$ cat src/rtl/idm_access_arbiter.sv
// Two-master arbiter (CPU, debug/loader) in front of a single-port 64x16 instruction/data memory.
// Optional grant/conflict statistics counters are enabled with `define IDM_ARB_STATS_EN.
module idm_access_arbiter #(
  parameter int AW       = 16,
  parameter int DW       = 16,
  parameter int DEPTH    = 64,
  parameter int MAX_HOLD = 8
) (
  input  logic          clk,
  input  logic          rst_n,
  input  logic          cpu_req,
  input  logic          cpu_we,
  input  logic [AW-1:0] cpu_addr,
  input  logic [DW-1:0] cpu_wdata,
  output logic          cpu_gnt,
  output logic          cpu_rvalid,
  output logic [DW-1:0] cpu_rdata,
  input  logic          dbg_req,
  input  logic          dbg_we,
  input  logic [AW-1:0] dbg_addr,
  input  logic [DW-1:0] dbg_wdata,
  output logic          dbg_gnt,
  output logic          dbg_rvalid,
  output logic [DW-1:0] dbg_rdata,
  input  logic          dbg_lock,
  output logic          mem_we,
  output logic [AW-1:0] mem_addr,
  output logic [DW-1:0] mem_wdata,
  input  logic [DW-1:0] mem_rdata,
`ifdef IDM_ARB_STATS_EN
  input  logic          stats_clr,
  output logic [15:0]   cpu_grant_cnt,
  output logic [15:0]   dbg_grant_cnt,
  output logic [15:0]   conflict_cnt,
`endif
  output logic          addr_err
);

  localparam int HW = $clog2(MAX_HOLD + 1);
  localparam logic [HW-1:0] HOLD_MAX  = HW'(MAX_HOLD);
  localparam logic [HW-1:0] HOLD_LAST = HW'(MAX_HOLD - 1);
  localparam logic [AW:0]   DEPTH_LIM = (AW + 1)'(DEPTH);

  typedef enum logic [1:0] {
    S_IDLE    = 2'd0,
    S_CPU_OWN = 2'd1,
    S_DBG_OWN = 2'd2
  } state_e;

  state_e          state_q, state_d;
  logic [HW-1:0]   hold_q, hold_d, hold_base;
  logic            cpu_sel, dbg_sel, keep_owner, other_req;
  logic            gnt_any, sel_we, in_range;
  logic [AW-1:0]   sel_addr, addr_hold_q;
  logic [DW-1:0]   sel_wdata, wdata_hold_q;
  logic            cpu_rvalid_q, dbg_rvalid_q, addr_err_q;
  logic [DW-1:0]   cpu_rdata_q, dbg_rdata_q;

  // Selection: the current owner keeps priority; in IDLE or CPU_OWN the CPU wins ties.
  always_comb begin
    // NOTE: defaults first so every path assigns every signal; otherwise a latch is inferred.
    cpu_sel = 1'b0;
    dbg_sel = 1'b0;
    if (state_q == S_DBG_OWN) begin
      if (dbg_req)      dbg_sel = 1'b1;
      else if (cpu_req) cpu_sel = 1'b1;
    end else begin
      if (cpu_req)      cpu_sel = 1'b1;
      else if (dbg_req) dbg_sel = 1'b1;
    end
  end

  // NOTE: grants are combinational, so they are gated by rst_n to cancel an access during reset.
  assign cpu_gnt = cpu_sel & rst_n;
  assign dbg_gnt = dbg_sel & rst_n;
  assign gnt_any = cpu_gnt | dbg_gnt;

  // Hold counter restarts whenever ownership changes hands within the cycle.
  always_comb begin
    keep_owner = (cpu_sel && state_q == S_CPU_OWN) || (dbg_sel && state_q == S_DBG_OWN);
    other_req  = (cpu_sel & dbg_req) | (dbg_sel & cpu_req);
    hold_base  = keep_owner ? hold_q : '0;
    hold_d     = '0;
    state_d    = S_IDLE;
    if (cpu_sel)      state_d = S_CPU_OWN;
    else if (dbg_sel) state_d = S_DBG_OWN;
    if (other_req) begin
      if (hold_base < HOLD_LAST)  hold_d  = hold_base + HW'(1);
      else if (dbg_sel && dbg_lock) hold_d = HOLD_MAX;
      else                        state_d = cpu_sel ? S_DBG_OWN : S_CPU_OWN;
    end
  end

  assign sel_we    = cpu_sel ? cpu_we    : dbg_we;
  assign sel_addr  = cpu_sel ? cpu_addr  : dbg_addr;
  assign sel_wdata = cpu_sel ? cpu_wdata : dbg_wdata;
  assign in_range  = {1'b0, sel_addr} < DEPTH_LIM;

  assign mem_we    = gnt_any & sel_we & in_range;
  assign mem_addr  = gnt_any ? sel_addr  : addr_hold_q;
  assign mem_wdata = gnt_any ? sel_wdata : wdata_hold_q;

  assign cpu_rvalid = cpu_rvalid_q;
  assign cpu_rdata  = cpu_rdata_q;
  assign dbg_rvalid = dbg_rvalid_q;
  assign dbg_rdata  = dbg_rdata_q;
  assign addr_err   = addr_err_q;

  always_ff @(posedge clk or negedge rst_n) begin
    if (!rst_n) begin
      state_q      <= S_IDLE;
      hold_q       <= '0;
      addr_hold_q  <= '0;
      wdata_hold_q <= '0;
      cpu_rvalid_q <= 1'b0;
      dbg_rvalid_q <= 1'b0;
      cpu_rdata_q  <= '0;
      dbg_rdata_q  <= '0;
      addr_err_q   <= 1'b0;
    end else begin
      // NOTE: non-blocking assignments so every register samples pre-edge values.
      state_q      <= state_d;
      hold_q       <= hold_d;
      if (gnt_any) begin
        addr_hold_q  <= sel_addr;
        wdata_hold_q <= sel_wdata;
      end
      cpu_rvalid_q <= cpu_gnt & ~cpu_we;
      dbg_rvalid_q <= dbg_gnt & ~dbg_we;
      if (cpu_gnt && !cpu_we) cpu_rdata_q <= in_range ? mem_rdata : '0;
      if (dbg_gnt && !dbg_we) dbg_rdata_q <= in_range ? mem_rdata : '0;
      addr_err_q   <= gnt_any & ~in_range;
    end
  end

`ifdef IDM_ARB_STATS_EN
  logic [15:0] cpu_cnt_q, dbg_cnt_q, conf_cnt_q;

  assign cpu_grant_cnt = cpu_cnt_q;
  assign dbg_grant_cnt = dbg_cnt_q;
  assign conflict_cnt  = conf_cnt_q;

  // Saturating counters; a clear request overrides any increment in the same cycle.
  always_ff @(posedge clk or negedge rst_n) begin
    if (!rst_n) begin
      cpu_cnt_q  <= '0;
      dbg_cnt_q  <= '0;
      conf_cnt_q <= '0;
    end else if (stats_clr) begin
      cpu_cnt_q  <= '0;
      dbg_cnt_q  <= '0;
      conf_cnt_q <= '0;
    end else begin
      if (cpu_gnt && cpu_cnt_q != 16'hFFFF)            cpu_cnt_q  <= cpu_cnt_q + 16'd1;
      if (dbg_gnt && dbg_cnt_q != 16'hFFFF)            dbg_cnt_q  <= dbg_cnt_q + 16'd1;
      if (cpu_req && dbg_req && conf_cnt_q != 16'hFFFF) conf_cnt_q <= conf_cnt_q + 16'd1;
    end
  end
`endif

endmodule

$ cat config.mk
export PLATFORM = asap7
export DESIGN_NAME = idm_access_arbiter
export DESIGN_NICKNAME = d
export VERILOG_FILES = /design/src/rtl/idm_access_arbiter.sv
export SDC_FILE = /design/constraint.sdc
export NUM_CORES = 1
export LEC_CHECK = 0
export BUFFER_PORTS_ARGS = -buffer_cell BUFx4_ASAP7_75t_R
export CAP_MARGIN = 20
export CORE_AREA = 1 1 11.8 16.3
export CORNER = WC
export CTS_BUF_LIST = BUFx8_ASAP7_75t_R
export CTS_CLUSTER_DIAMETER = 50
export CTS_CLUSTER_SIZE = 28
export DETAILED_ROUTE_END_ITERATION = 10
export DIE_AREA = 0 0 12.8 17.3
export PLACE_DENSITY = 0.63
export SYNTH_ARGS = -nofsm -noshare
export SYNTH_HDL_FRONTEND = slang
export SYNTH_SLANG_ARGS = --single-unit
$ cat constraint.sdc
# times in ps, capacitances in fF
create_clock -name clk -period 440 [get_ports clk]
set_clock_uncertainty 10 [all_clocks]
set_input_delay 44 -clock clk [delete_from_list [all_inputs] [get_ports clk]]
set_output_delay 44 -clock clk [all_outputs]
set_load 5 [all_outputs]
* Yosys cells after proc, flatten, opt, wreduce, memory -nomap -nowiden *
Index checks and enable logic that the tools add are counted.

storage, ports and cells
  ROM bits = 0
  memory bits (writable) = 0
  output and inout port bits = 70
  logic and storage cells = 58
  memories = 0
  register bits after elaboration = 73
  latch bits = 0
  bits of input ports = 87

operators by class
  $add $sub $neg = 1
  div/mod/pow operators = 0
  $mul = 0
  reductions and logical operators = 8
  bitwise operators = 14
  shifts and indexed selects = 0
  muxes and demuxes = 22
  equality and inequality tests = 2
  magnitude comparators = 2

operator list
  operator               number
  $mux W16               5
  $lt A16 B7 Y1 const B  1
  $mux W4                4
  $mux W2                6
  $and A1 B1 Y1          9
  $mux W1                7
  $logic_and A1 B1 Y1    5
  $add A4 B1 Y4 const B  1
  $lt A4 B3 Y1 const B   1
  $not A1 Y1             3
  $eq A2 B1 Y1 const B   1
  $eq A2 B2 Y1 const B   1
  $logic_not A1 Y1       2
  $or A1 B1 Y1           2
  $logic_or A1 B1 Y1     1

* Longest topological paths before layout *
Gate-level depths: netlist of the first run.

  depth in word-level cells = 9
  mapped depth = 8
  gate-level depth less buffers = 5

* Least setup slack after synthesis of the first run *
No wires, ideal clock.

  path type = register -> register
  start = register state_q[0]
  end = register addr_hold_q[12]
  stages on the path, launching flop included = 7
  setup time = 48.9 ps
  required time = 381.1 ps
  path slack = 3.3 ps
  path buffers = 2
  arrival = 377.8 ps
  period minus slack after synthesis = 436.7 ps
  cell sequence = DFFASRHQNx1 -> NAND2x2 -> OAI21x1 -> BUFx3 -> BUFx2 -> OA211x2 -> AOI21x1

on the way
  cells in the longest elaborated chain, start to end = 5
  elaborated cells on any way between the ends = 8
  classes of those cells = eq/ne: 1; mux: 4; bitwise: 3

ends and longest elaborated chain
  item                              line    text
  from (decl)                       50      state_e state_q, state_d;
  from (signal assigned)            122     state_q <= state_d;
  $eq A2 B2 Y1 (*)                  64      if (state_q == S_DBG_OWN) begin
  $mux W1                           64
  $and A1 B1 Y1 (on tied branches)  74, 75
  $or A1 B1 Y1                      76      assign gnt_any = cpu_gnt | dbg_gnt;
  $mux W16 (*)                      n/a
  via mem_addr[12]                  27      output logic [AW-1:0] mem_addr,
  to (signal assigned)              125     addr_hold_q <= sel_addr;
  to (decl)                         54      logic [AW-1:0] sel_addr, addr_hold_q;

Mark *: on every way through the listed nets, which the timed path passes. The rest lies on a longest branch.
A chain may end at the register's enable or synchronous reset.

* Worst setup path after layout of the first run *
  start = register state_q[0]
  end = output mem_wdata[1]

on the way
  cells in the longest elaborated chain, start to end = 5
  elaborated cells on any way between the ends = 8
  classes of those cells = eq/ne: 1; mux: 4; bitwise: 3

ends and longest elaborated chain
  item                              line    text
  $eq A2 B2 Y1 (*)                  64
  $mux W1                           64
  $and A1 B1 Y1 (on tied branches)  74, 75
  $or A1 B1 Y1                      76
  $mux W16 (*)                      n/a
  to (decl)                         28      output logic [DW-1:0] mem_wdata,

Mark *: on every way between the ends. The rest lies on a longest branch, timed or not.

==> results by group, run 1 <==
Die
  • Floorplan row count: 56
  • Die Footprint: 221 µm²
  • CORE AREA: 162 µm²
  • Die boundary height: 17.3 µm
  • Die Span X: 12.8 µm
  • Number of top-level design ports: 157
  • Initial core utilization: 34.3%

Route
  • Detail-routed via count per cell: 5.77
  • Drt first-iter violations: 133
  • Detailed-route DRC error count: 0
  • M2 layer wirelength in the final routing: 491 µm
  • Total iterations of the first detailed-routing run: 3
  • Routed wire length: 1450 µm
  • Per-cell routed wire length: 1.87 µm
  • M3 Wirelength: 728 µm
  • Routed length on M4: 155 µm
  • Total via count after detailed routing: 4476
  • Count of nets left with antenna violations after detail routing: 0

Timing
  • Final-report max-slew violation count: 0
  • Portion of the clock cycle consumed by the worst path in the final layout: 117%
  • Max-slew headroom at the worst pin: 32.2%
  • Final worst-path setup slack: -73.3 ps
  • Achievable frequency: 1.95 GHz
  • Shortest period the worst path allows: 513 ps
  • Setup-violating endpoint count in the final report: 37
  • Hold violation count in the final report: 0
  • RSZ-0062 raised after global routing: yes
  • Worst Tran Pin Value: 217 ps

Logic synthesis
  • Most common cell in the netlist: DFFASRHQNx1
  • Share of flip-flops with an asynchronous set or reset: 100%
  • Cell types occupying the most area after synthesis: DFFASRHQNx1, OA211x2, AOI21x1
  • Area share of the leading cell type in the synthesized netlist: 49.6%
  • Main flop type after synthesis: DFFASRHQNx1
  • Number of synthesized register bits: 73
  • Portion of the post-synthesis area used by sequential elements: 49.6%
  • Post-synthesis average cell area: 0.139 µm²
  • Warning count from the yosys run: 1
  • Area leader, netlist: DFFASRHQNx1
  • Synth unique cells: 22
  • Netlist Area Pre-Place: 55.8 µm²
  • Top cells by instance count after synthesis: DFFASRHQNx1, INVx1, NOR2x1, NAND2x1, AO21x1
  • Synthesized instance count: 402

Global routing
  • Pin count of the biggest net entering global routing: 48
  • Number of global-route vias before repair: 4520
  • Total gr overflow: 0
  • Global Route Usage Sum: 7.65%
  • First-pass GRT wire length: 2190 µm

Hold path
  • Hold Crit Endpoint: hold_q[0]
  • Startpoint of the lowest-slack hold path: cpu_req
  • Hold Crit Depth: 2
  • Worst hold-check path type: input port to flip-flop

Worst setup path
  • Cell family with the largest share of critical-path delay: compound AO/OA/AOI/OAI gates
  • Minimum setup slack among reg-to-reg paths: -0.5 ps
  • FF-to-FF path depth: 8
  • Reg2Reg Launch Point: state_q[0]
  • Top fanout value on the critical path: 13
  • Startpoint type of the worst setup path: flip-flop
  • Series of cell instances along the critical path: NAND2x2 -> OAI21x1 -> BUFx4 -> OA211x2 -> AOI21x1 -> BUFx4f
  • Slowest stage cell on the critical path: DFFASRHQNx1
  • Worst endpoint data arrival time: 459 ps
  • Worst reg2reg path endpoint: dbg_rdata[12]
  • Crit Path Category: flip-flop to output port
  • Worst stage delay on the critical path: 106 ps
  • Worst Setup End Kind: output port
  • Buffers and inverters on the worst path: 2
  • Data required time of the critical path: 386 ps

Run status
  • Result of the run: complete, but fails checks
  • Violated checks: setup timing

CTS
  • Clock transition at path regs: 24 ps
  • Deepest level of the CTS H-tree: 3
  • Sink count of the clock tree: 73
  • Root Buffer Master: BUFx8
  • Maximum count of clock buffers along a single path: 2
  • CTS tree: built
  • Insertion delay of the later-clocked pin in the worst-skew pair: 76 ps
  • Number of buffers added by the clock tree synthesis step: 9

Final layout
  • Net count of the finished layout: 746
  • Filler cell count: 869
  • N_diodes: 0
  • Area growth from synthesis to layout: 51.8%
  • Fraction of final layout cells sized beyond drive strength 1: 44.1%
  • Share of the core filled with cells: 52.1%

Power and ir drop
  • Highest ir drop seen on vdd: 1.79 mV
  • PD cells: 4510 nW/µm²
  • Leakage dissipation: 1060 nW

Run
  • Number of max-capacitance violations reported: 0

Placement
  • Total of buffers placed on input and output ports: 156
  • Total half-perimeter wirelength after legalization and detailed placement: 1040 µm
  • Weighted congestion at the end of routability-driven global placement: 0.537
  • Pre-CTS setup slack: -8.68 ps
[worst max-delay path by stage]
stage | start | to | slack, ps | cells after the start
after floorplan | state_q[0] | addr_hold_q[12] | 3 | 6
after global placement | state_q[0] | mem_wdata[1] | -5 | 7
after detailed placement | state_q[0] | mem_wdata[1] | -9 | 7
after CTS | state_q[0] | mem_wdata[1] | -80 | 7
after global routing | state_q[1] | mem_addr[9] | -93 | 6
final | state_q[0] | mem_wdata[1] | -73 | 6
[where the power goes]
group          internal [mW]  switching (mW)  total [mW]
combinational         0.0617          0.0630       0.126
sequential             0.124         0.00656       0.131
clock                 0.0656          0.0595       0.125
[area by class of cell]
class                   instances  area [µm²]  area share, %
tie cells                      73        3.19           3.77
inverters                      69        3.02           3.56
well taps                     112        3.27           3.86
repair buffers                199        22.2           26.2
multi-input cells             234        23.1           27.3
clock inverters                 6       0.510          0.603
clock buffers                  10        1.75           2.07
flip-flops and latches         73        27.7           32.7
[cells by family after synthesis]
family	count (synthesis)	share of synthesized area (%)
XOR/XNOR	2	0.575
buffers and inverters	95	9.41
flip-flops	73	49.6
AO/OA/AOI/OAI	108	20.7
AND/OR/NAND/NOR	123	19.7
other	1	0.0784
[state kept, by name, indices dropped and copies added, names as in the netlist]
signal	cells
addr_err	1
addr_hold_q	16
cpu_rdata	16
cpu_rvalid	1
dbg_rdata	16
dbg_rvalid	1
hold_q	4
state_q	2
wdata_hold_q	16
[placed cells by master (no fill, tap or decap), types with 2 or more instances in the layout]
master,n
BUFx4,123
INVx1,69
BUFx2,19
BUFx6f,40
DFFASRHQNx1,73
NAND2x1,35
BUFx3,9
AOI21x1,32
INVx3,3
NAND2x2,2
NOR2x1,38
INVx5,2
AND3x1,5
AND2x2,34
OA21x2,4
BUFx4f,2
OR4x1,2
OR5x1,2
AO21x1,35
OA211x2,34
XOR2x2,2
BUFx12f,4
TIEHIx1,73
BUFx8,10
OAI21x1,4
[metal layers]
metal | GRT usage [%] | part of all wire (%) | vias up
M6 | 0 | 0 | 0
M4 | 4.15 | 11 | 73
M1 | - | - | 1722
M5 | 3.04 | 5.1 | 0
M2 | 14.6 | 34 | 2415
M3 | 15.7 | 50 | 266
M7 | 0 | 0 | -
[per-stage QoR]
stage	instance area [µm²]	hold slack (ps)	TNS [ps]	std cells	total power [mW]
finish	84.7	3.51	-2259	776	0.382
detailed placement	78.0	41.3	-129	740	0.244
floorplan	58.9	5.75	0	474	0.196
global placement	78.0	41.3	-26.2	740	0.244
CTS	82.9	2.12	-2315	766	0.382
global route	84.7	1.30	-2972	776	0.395
[timing repair]
| item | 4_1_cts | 5_1_grt |
|---|---|---|
| endpoints found under the hold margin | 4 | 0 |
| cloned | 3 | 6 |
| setup buffers | 5 | 5 |
| endpoints found under the setup margin | 34 | 67 |
| pin swaps | 2 | 6 |
| gates resized for setup | 79 | 26 |
| hold buffers | 3 | 0 |
Power figures use the tool's default switching activity.
==> inputs of run 2 (changes only) <==
--- a/config.mk
+++ b/config.mk
@@ -5,7 +5,7 @@
 export SDC_FILE = /design/constraint.sdc
 export NUM_CORES = 1
 export LEC_CHECK = 0
-export BUFFER_PORTS_ARGS = -buffer_cell BUFx4_ASAP7_75t_R
+export BUFFER_PORTS_ARGS = -buffer_cell BUFx2_ASAP7_75t_R
 export CAP_MARGIN = 20
 export CORE_AREA = 1 1 11.8 16.3
 export CORNER = WC
==> results by group, run 2 (synthesized netlist as in run 1, its figures left out) <==
Route
  • Detail-routed via count per cell: 5.77 (about the same)
  • Drt first-iter violations: 65 (was 133)
  • M2 layer wirelength in the final routing: 497 µm (was 491 µm)
  • Routed length on M4: 159 µm (was 155 µm)
  • M3 Wirelength: 734 µm (was 728 µm)
  • Per-cell routed wire length: 1.79 µm (was 1.87 µm)
  • Count of nets left with antenna violations after detail routing: 0 (unchanged)
  • Total iterations of the first detailed-routing run: 2 (was 3)
  • Detailed-route DRC error count: 0 (unchanged)
  • Routed wire length: 1450 µm (about the same)
  • Total via count after detailed routing: 4668 (was 4476)

Worst setup path
  • Slowest stage cell on the critical path: DFFASRHQNx1 (unchanged)
  • Worst stage delay on the critical path: 100 ps (was 106 ps)
  • Crit Path Category: flip-flop to output port (unchanged)
  • Data required time of the critical path: 386 ps (about the same)
  • Minimum setup slack among reg-to-reg paths: -10 ps (was -0.5 ps)
  • FF-to-FF path depth: 10 (was 8)
  • Series of cell instances along the critical path: NAND2x2 -> OAI21x1 -> BUFx6f -> BUFx12f -> NAND2x1 -> OA211x2 -> AOI21x1 -> BUFx3 (was NAND2x2 -> OAI21x1 -> BUFx4 -> OA211x2 -> AOI21x1 -> BUFx4f)
  • Worst endpoint data arrival time: 450 ps (was 459 ps)
  • Startpoint type of the worst setup path: flip-flop (unchanged)
  • Worst Setup End Kind: output port (unchanged)
  • Top fanout value on the critical path: 8 (was 13)

Timing
  • Achievable frequency: 1.98 GHz (was 1.95 GHz)
  • Final-report max-slew violation count: 0 (unchanged)
  • RSZ-0062 raised after global routing: yes (unchanged)
  • Setup-violating endpoint count in the final report: 37 (unchanged)
  • Portion of the clock cycle consumed by the worst path in the final layout: 115% (was 117%)
  • Final worst-path setup slack: -64.1 ps (was -73.3 ps)
  • Hold violation count in the final report: 0 (unchanged)
  • Worst Hold Margin: 10.3 ps (was 3.51 ps)
  • Shortest period the worst path allows: 504 ps (was 513 ps)
  • Max-slew headroom at the worst pin: 44.6% (was 32.2%)
  • Sum of negative setup slack: -1976 ps (was -2259 ps)
  • Worst Tran Pin Value: 177 ps (was 217 ps)

Run status
  • Violated checks: setup timing (unchanged)
  • Result of the run: complete, but fails checks (unchanged)

Global routing
  • GRT M3 Usage: 16.0% (was 15.7%)
  • M2 global-route usage: 16.3% (was 14.6%)
  • First-pass GRT wire length: 2260 µm (was 2190 µm)
  • Number of global-route vias before repair: 4673 (was 4520)
  • Busiest layer in global routing: M2 (was M3)
  • Pin count of the biggest net entering global routing: 70 (was 48)
  • Fraction of M4 tracks used by global routing: 3.54% (was 4.15%)
  • Global Route Usage Sum: 7.88% (was 7.65%)
  • Total gr overflow: 0 (unchanged)

CTS
  • CTS tree: built (unchanged)
  • Clock transition at path regs: 24 ps (about the same)
  • Insertion delay of the later-clocked pin in the worst-skew pair: 76 ps (about the same)
  • Number of buffers added by the clock tree synthesis step: 9 (unchanged)
  • Maximum count of clock buffers along a single path: 2 (unchanged)
  • Root Buffer Master: BUFx8 (unchanged)
  • Sink count of the clock tree: 73 (unchanged)
  • Deepest level of the CTS H-tree: 3 (unchanged)

Power and ir drop
  • Switch Pwr: 0.132 mW (was 0.129 mW)
  • Post-route total power: 0.372 mW (was 0.382 mW)
  • Leakage dissipation: 925 nW (was 1060 nW)
  • Relative contribution of combinational cells to total power: 32.8% (was 32.9%)
  • PD cells: 4500 nW/µm² (was 4510 nW/µm²)
  • Part of the power in registers: 35.3% (was 34.3%)
  • Internal: 0.240 mW (was 0.252 mW)
  • Share of total power in the clock network: 32.0% (was 32.8%)
  • Net switching share of the total power: 35.3% (was 33.8%)
  • Highest ir drop seen on vdd: 2.42 mV (was 1.79 mV)

Die
  • Number of top-level design ports: 157 (unchanged)
  • CORE AREA: 162 µm² (unchanged)
  • Floorplan row count: 56 (unchanged)
  • Die boundary height: 17.3 µm (unchanged)
  • Die Footprint: 221 µm² (unchanged)
  • Die Span X: 12.8 µm (unchanged)
  • Initial core utilization: 34.3% (unchanged)

Final layout
  • N_diodes: 0 (unchanged)
  • Final instance count without filler cells: 809 (was 776)
  • Area growth from synthesis to layout: 48.5% (was 51.8%)
  • Most used cells in the layout excluding fill and tap cells: BUFx2, DFFASRHQNx1, TIEHIx1 (was BUFx4, DFFASRHQNx1, TIEHIx1)
  • Commonest non-fill, non-tap cell in the layout: BUFx2 (was BUFx4)
  • Net count of the finished layout: 779 (was 746)
  • Filler cell count: 863 (was 869)
  • Fraction of final layout cells sized beyond drive strength 1: 49.2% (was 44.1%)

Run
  • Number of max-capacitance violations reported: 0 (unchanged)

Placement
  • Total of buffers placed on input and output ports: 156 (unchanged)
  • Total half-perimeter wirelength after legalization and detailed placement: 992 µm (was 1040 µm)
  • Placed cell count: 744 (was 740)
  • Pre-CTS setup slack: 1.93 ps (was -8.68 ps)
  • Weighted congestion at the end of routability-driven global placement: 0.546 (was 0.537)

Hold path
  • Hold Crit Depth: 2 (unchanged)
  • Worst hold-check path type: input port to flip-flop (unchanged)
[run 2: critical path, delay by kind of cell, from the launching register on]
| kind | cells | cell delay [ps] |
|---|---|---|
| buffers and inverters | 3 | 125 |
| AND/OR/NAND/NOR | 2 | 38 |
| AO/OA/AOI/OAI | 3 | 107 |
| flip-flops | 1 | 100 |
[run 2: worst paths after layout]
kind,start,endpoint
setup reg to reg,state_q[0],addr_hold_q[4]
min in group asynchronous,rst_n,addr_hold_q[9]
hold / removal,dbg_req,hold_q[3]
hold reg to reg,addr_hold_q[2],addr_hold_q[2]
setup / recovery,state_q[0],mem_addr[4]
max in group asynchronous,rst_n,addr_hold_q[3]
[run 2: metal layers]
layer / up-vias / share of wire (%)
M3: 280 / 51
M2: 2532 / 34
M5: 0 / 4.1
M7: - / 0
M1: 1788 / -
M6: 0 / 0
M4: 68 / 11
[run 2: cell type report]
cell class,count,area [µm²],share of cell area [%]
multi-input cells,234,24.1,29.1
inverters,69,3.02,3.65
clock buffers,9,1.57,1.90
well taps,112,3.27,3.94
tie cells,73,3.19,3.86
repair buffers,232,19.4,23.5
clock inverters,7,0.554,0.669
flip-flops and latches,73,27.7,33.4
[run 2: timing repair]
item	CTS	global route
hold buffers	3	0
gates cloned	6	3
hold endpoints to repair	9	0
setup endpoints to repair	35	67
resized for setup	62	27
pin swaps	5	6
setup buffers	21	18
[run 2: power by group through the flow]
stage	combinational [mW]	sequential, mW	clock [mW]
after floorplan	0.0626	0.133	0
after global routing	0.127	0.132	0.126
after global placement	0.0985	0.134	0
after CTS	0.114	0.131	0.121
final	0.122	0.131	0.119
after detailed placement	0.0992	0.134	0
[run 2: metrics by stage]
step	cell area [µm²]	util [%]
after floorplan	58.9	-
after global placement	73.9	45.5
after CTS	80.1	49.3
after detailed placement	73.9	45.5
final	82.8	51.0
after global routing	82.8	51.0
==> inputs of run 3 (changes only) <==
--- a/config.mk
+++ b/config.mk
@@ -15,6 +15,7 @@
 export DETAILED_ROUTE_END_ITERATION = 10
 export DIE_AREA = 0 0 12.8 17.3
 export PLACE_DENSITY = 0.63
+export SKIP_CTS_REPAIR_TIMING = 1
 export SYNTH_ARGS = -nofsm -noshare
 export SYNTH_HDL_FRONTEND = slang
 export SYNTH_SLANG_ARGS = --single-unit
==> results by group, run 3 (synthesized netlist as in run 1, its figures left out) <==
Run status
  • Result of the run: complete, but fails checks (unchanged)
  • Violated checks: setup timing (unchanged)

Timing
  • Hold violation count in the final report: 0 (unchanged)
  • Setup-violating endpoint count in the final report: 35 (was 37)
  • RSZ-0062 raised after global routing: yes (unchanged)
  • Worst Tran Pin Value: 172 ps (was 177 ps)
  • Max-slew headroom at the worst pin: 46.2% (was 44.6%)
  • Achievable frequency: 2.00 GHz (was 1.98 GHz)
  • Worst Hold Margin: 10.5 ps (was 10.3 ps)
  • Shortest period the worst path allows: 500 ps (was 504 ps)
  • Final-report max-slew violation count: 0 (unchanged)
  • Sum of negative setup slack: -1868 ps (was -1976 ps)
  • Portion of the clock cycle consumed by the worst path in the final layout: 114% (was 115%)
  • Final worst-path setup slack: -60.2 ps (was -64.1 ps)

Power and ir drop
  • Part of the power in registers: 36.2% (was 35.3%)
  • PD cells: 4540 nW/µm² (was 4500 nW/µm²)
  • Share of total power in the clock network: 32.7% (was 32.0%)
  • Relative contribution of combinational cells to total power: 31.1% (was 32.8%)
  • Internal: 0.234 mW (was 0.240 mW)
  • Highest ir drop seen on vdd: 2.41 mV (was 2.42 mV)
  • Leakage dissipation: 875 nW (was 925 nW)
  • Switch Pwr: 0.128 mW (was 0.132 mW)
  • Net switching share of the total power: 35.3% (about the same)

Worst setup path
  • Minimum setup slack among reg-to-reg paths: -1 ps (was -10 ps)
  • Top fanout value on the critical path: 8 (unchanged)
  • Crit Path Category: flip-flop to output port (unchanged)
  • Startpoint of the most critical setup path: state_q[0] (unchanged)
  • Data required time of the critical path: 386 ps (about the same)
  • Reg2Reg Launch Point: state_q[0] (unchanged)
  • Worst reg2reg path endpoint: cpu_rdata[0] (was addr_hold_q[4])
  • Worst endpoint data arrival time: 446 ps (was 450 ps)
  • Worst Setup End Kind: output port (unchanged)
  • FF-to-FF path depth: 9 (was 10)
  • Startpoint type of the worst setup path: flip-flop (unchanged)
  • Destination of the critical timing path: mem_addr[10] (was mem_addr[4])

Final layout
  • Filler cell count: 879 (was 863)
  • Final instance count without filler cells: 784 (was 809)
  • Share of the core filled with cells: 49.2% (was 51.0%)
  • Area growth from synthesis to layout: 43.4% (was 48.5%)
  • Commonest non-fill, non-tap cell in the layout: BUFx2 (unchanged)
  • Most used cells in the layout excluding fill and tap cells: BUFx2, DFFASRHQNx1, TIEHIx1 (unchanged)
  • Fraction of final layout cells sized beyond drive strength 1: 45.5% (was 49.2%)
  • N_diodes: 0 (unchanged)
  • Net count of the finished layout: 754 (was 779)

Route
  • Count of nets left with antenna violations after detail routing: 0 (unchanged)
  • Per-cell routed wire length: 1.76 µm (was 1.79 µm)
  • Detail-routed via count per cell: 5.79 (was 5.77)
  • Routed wire length: 1380 µm (was 1450 µm)
  • Total iterations of the first detailed-routing run: 3 (was 2)
  • Detailed-route DRC error count: 0 (unchanged)
  • Drt first-iter violations: 84 (was 65)
  • Total via count after detailed routing: 4541 (was 4668)

Placement
  • Placed cell count: 744 (unchanged)
  • Total of buffers placed on input and output ports: 156 (unchanged)
  • Weighted congestion at the end of routability-driven global placement: 0.546 (unchanged)
  • Pre-CTS setup slack: 1.93 ps (unchanged)
  • Total half-perimeter wirelength after legalization and detailed placement: 992 µm (unchanged)

Die
  • CORE AREA: 162 µm² (unchanged)
  • Die boundary height: 17.3 µm (unchanged)
  • Number of top-level design ports: 157 (unchanged)
  • Initial core utilization: 34.3% (unchanged)
  • Floorplan row count: 56 (unchanged)
  • Die Footprint: 221 µm² (unchanged)
  • Die Span X: 12.8 µm (unchanged)

Global routing
  • First-pass GRT wire length: 2100 µm (was 2260 µm)
  • Total gr overflow: 0 (unchanged)
  • Pin count of the biggest net entering global routing: 70 (unchanged)
  • Global Route Usage Sum: 7.30% (was 7.88%)
  • Number of global-route vias before repair: 4406 (was 4673)

CTS
  • Number of buffers added by the clock tree synthesis step: 9 (unchanged)
  • Maximum count of clock buffers along a single path: 2 (unchanged)
  • Deepest level of the CTS H-tree: 3 (unchanged)
  • Root Buffer Master: BUFx8 (unchanged)
  • CTS tree: built (unchanged)
  • Insertion delay of the later-clocked pin in the worst-skew pair: 76 ps (about the same)
  • Sink count of the clock tree: 73 (unchanged)
  • Clock transition at path regs: 24 ps (about the same)

Run
  • Number of max-capacitance violations reported: 0 (unchanged)

Hold path
  • Worst hold-check path type: input port to flip-flop (unchanged)
==> run 3: cell count changes in the layout (fill, tap and decap cells not counted) <==
| cell | change |
|---|---|
| BUFx12f | -1 |
| NAND2x2 | -11 |
| NAND2x1 | +11 |
| NOR2x1 | +1 |
| NOR2x2 | -1 |
| BUFx2 | -18 |
| BUFx3 | -6 |
| BUFx6f | +2 |
| BUFx4f | -1 |
| BUFx10 | -1 |
==> run 3: metal layers <==
layer,wire (µm),vias to the layer above,track usage (%)
M7,0,-,0
M4,155,70,3.58
M6,0,0,0
M2,478,2458,15.2
M3,687,275,14.4
M5,59,0,2.75
M1,-,1738,-
==> run 3: worst min path at each step <==
| stage | startpoint | endpoint | slack [ps] | depth (start not counted) |
|---|---|---|---|---|
| 3_5_place_dp | addr_hold_q[3] | addr_hold_q[3] | 70 | 1 |
| 6_report | dbg_req | hold_q[3] | 11 | 2 |
| 4_1_cts | rst_n | wdata_hold_q[3] | -13 | 2 |
| 3_3_place_gp | addr_hold_q[7] | addr_hold_q[7] | 69 | 1 |
| 5_1_grt | dbg_req | hold_q[3] | 8 | 2 |
| 2_1_floorplan | rst_n | addr_err | 6 | 0 |
==> run 3: through the flow <==
step,power [mW],area (µm²)
floorplan,0.196,58.9
global placement,0.232,73.9
detailed placement,0.233,73.9
CTS,0.352,76.0
global route,0.376,80.0
finish,0.363,80.0
==> run 3: power groups by stage <==
| stage | logic, mW | registers, mW | clock network (mW) |
|---|---|---|---|
| 2_1_floorplan | 0.0626 | 0.133 | 0 |
| 6_report | 0.113 | 0.131 | 0.119 |
| 3_5_place_dp | 0.0992 | 0.134 | 0 |
| 3_3_place_gp | 0.0985 | 0.134 | 0 |
| 4_1_cts | 0.0994 | 0.131 | 0.121 |
| 5_1_grt | 0.118 | 0.132 | 0.127 |
==> run 3: worst max-delay path: stages (launching register included) <==
cell and delay (ps):
DFFASRHQNx1 100, NAND2x2 26, OAI21x1 26, BUFx6f 41, BUFx12f 35, NAND2x1 12, OA211x2 56, AOI21x1 27
BUFx3 44
==> run 3: final cells by class <==
class / instances / area [µm²] / area share [%]
clock buffer: 9 / 1.57 / 1.97
tap: 112 / 3.27 / 4.08
tie: 73 / 3.19 / 3.99
multi-input combinational: 234 / 23.4 / 29.2
timing repair buffer: 207 / 17.3 / 21.6
clock inverter: 7 / 0.554 / 0.693
sequential: 73 / 27.7 / 34.6
inverter: 69 / 3.02 / 3.77
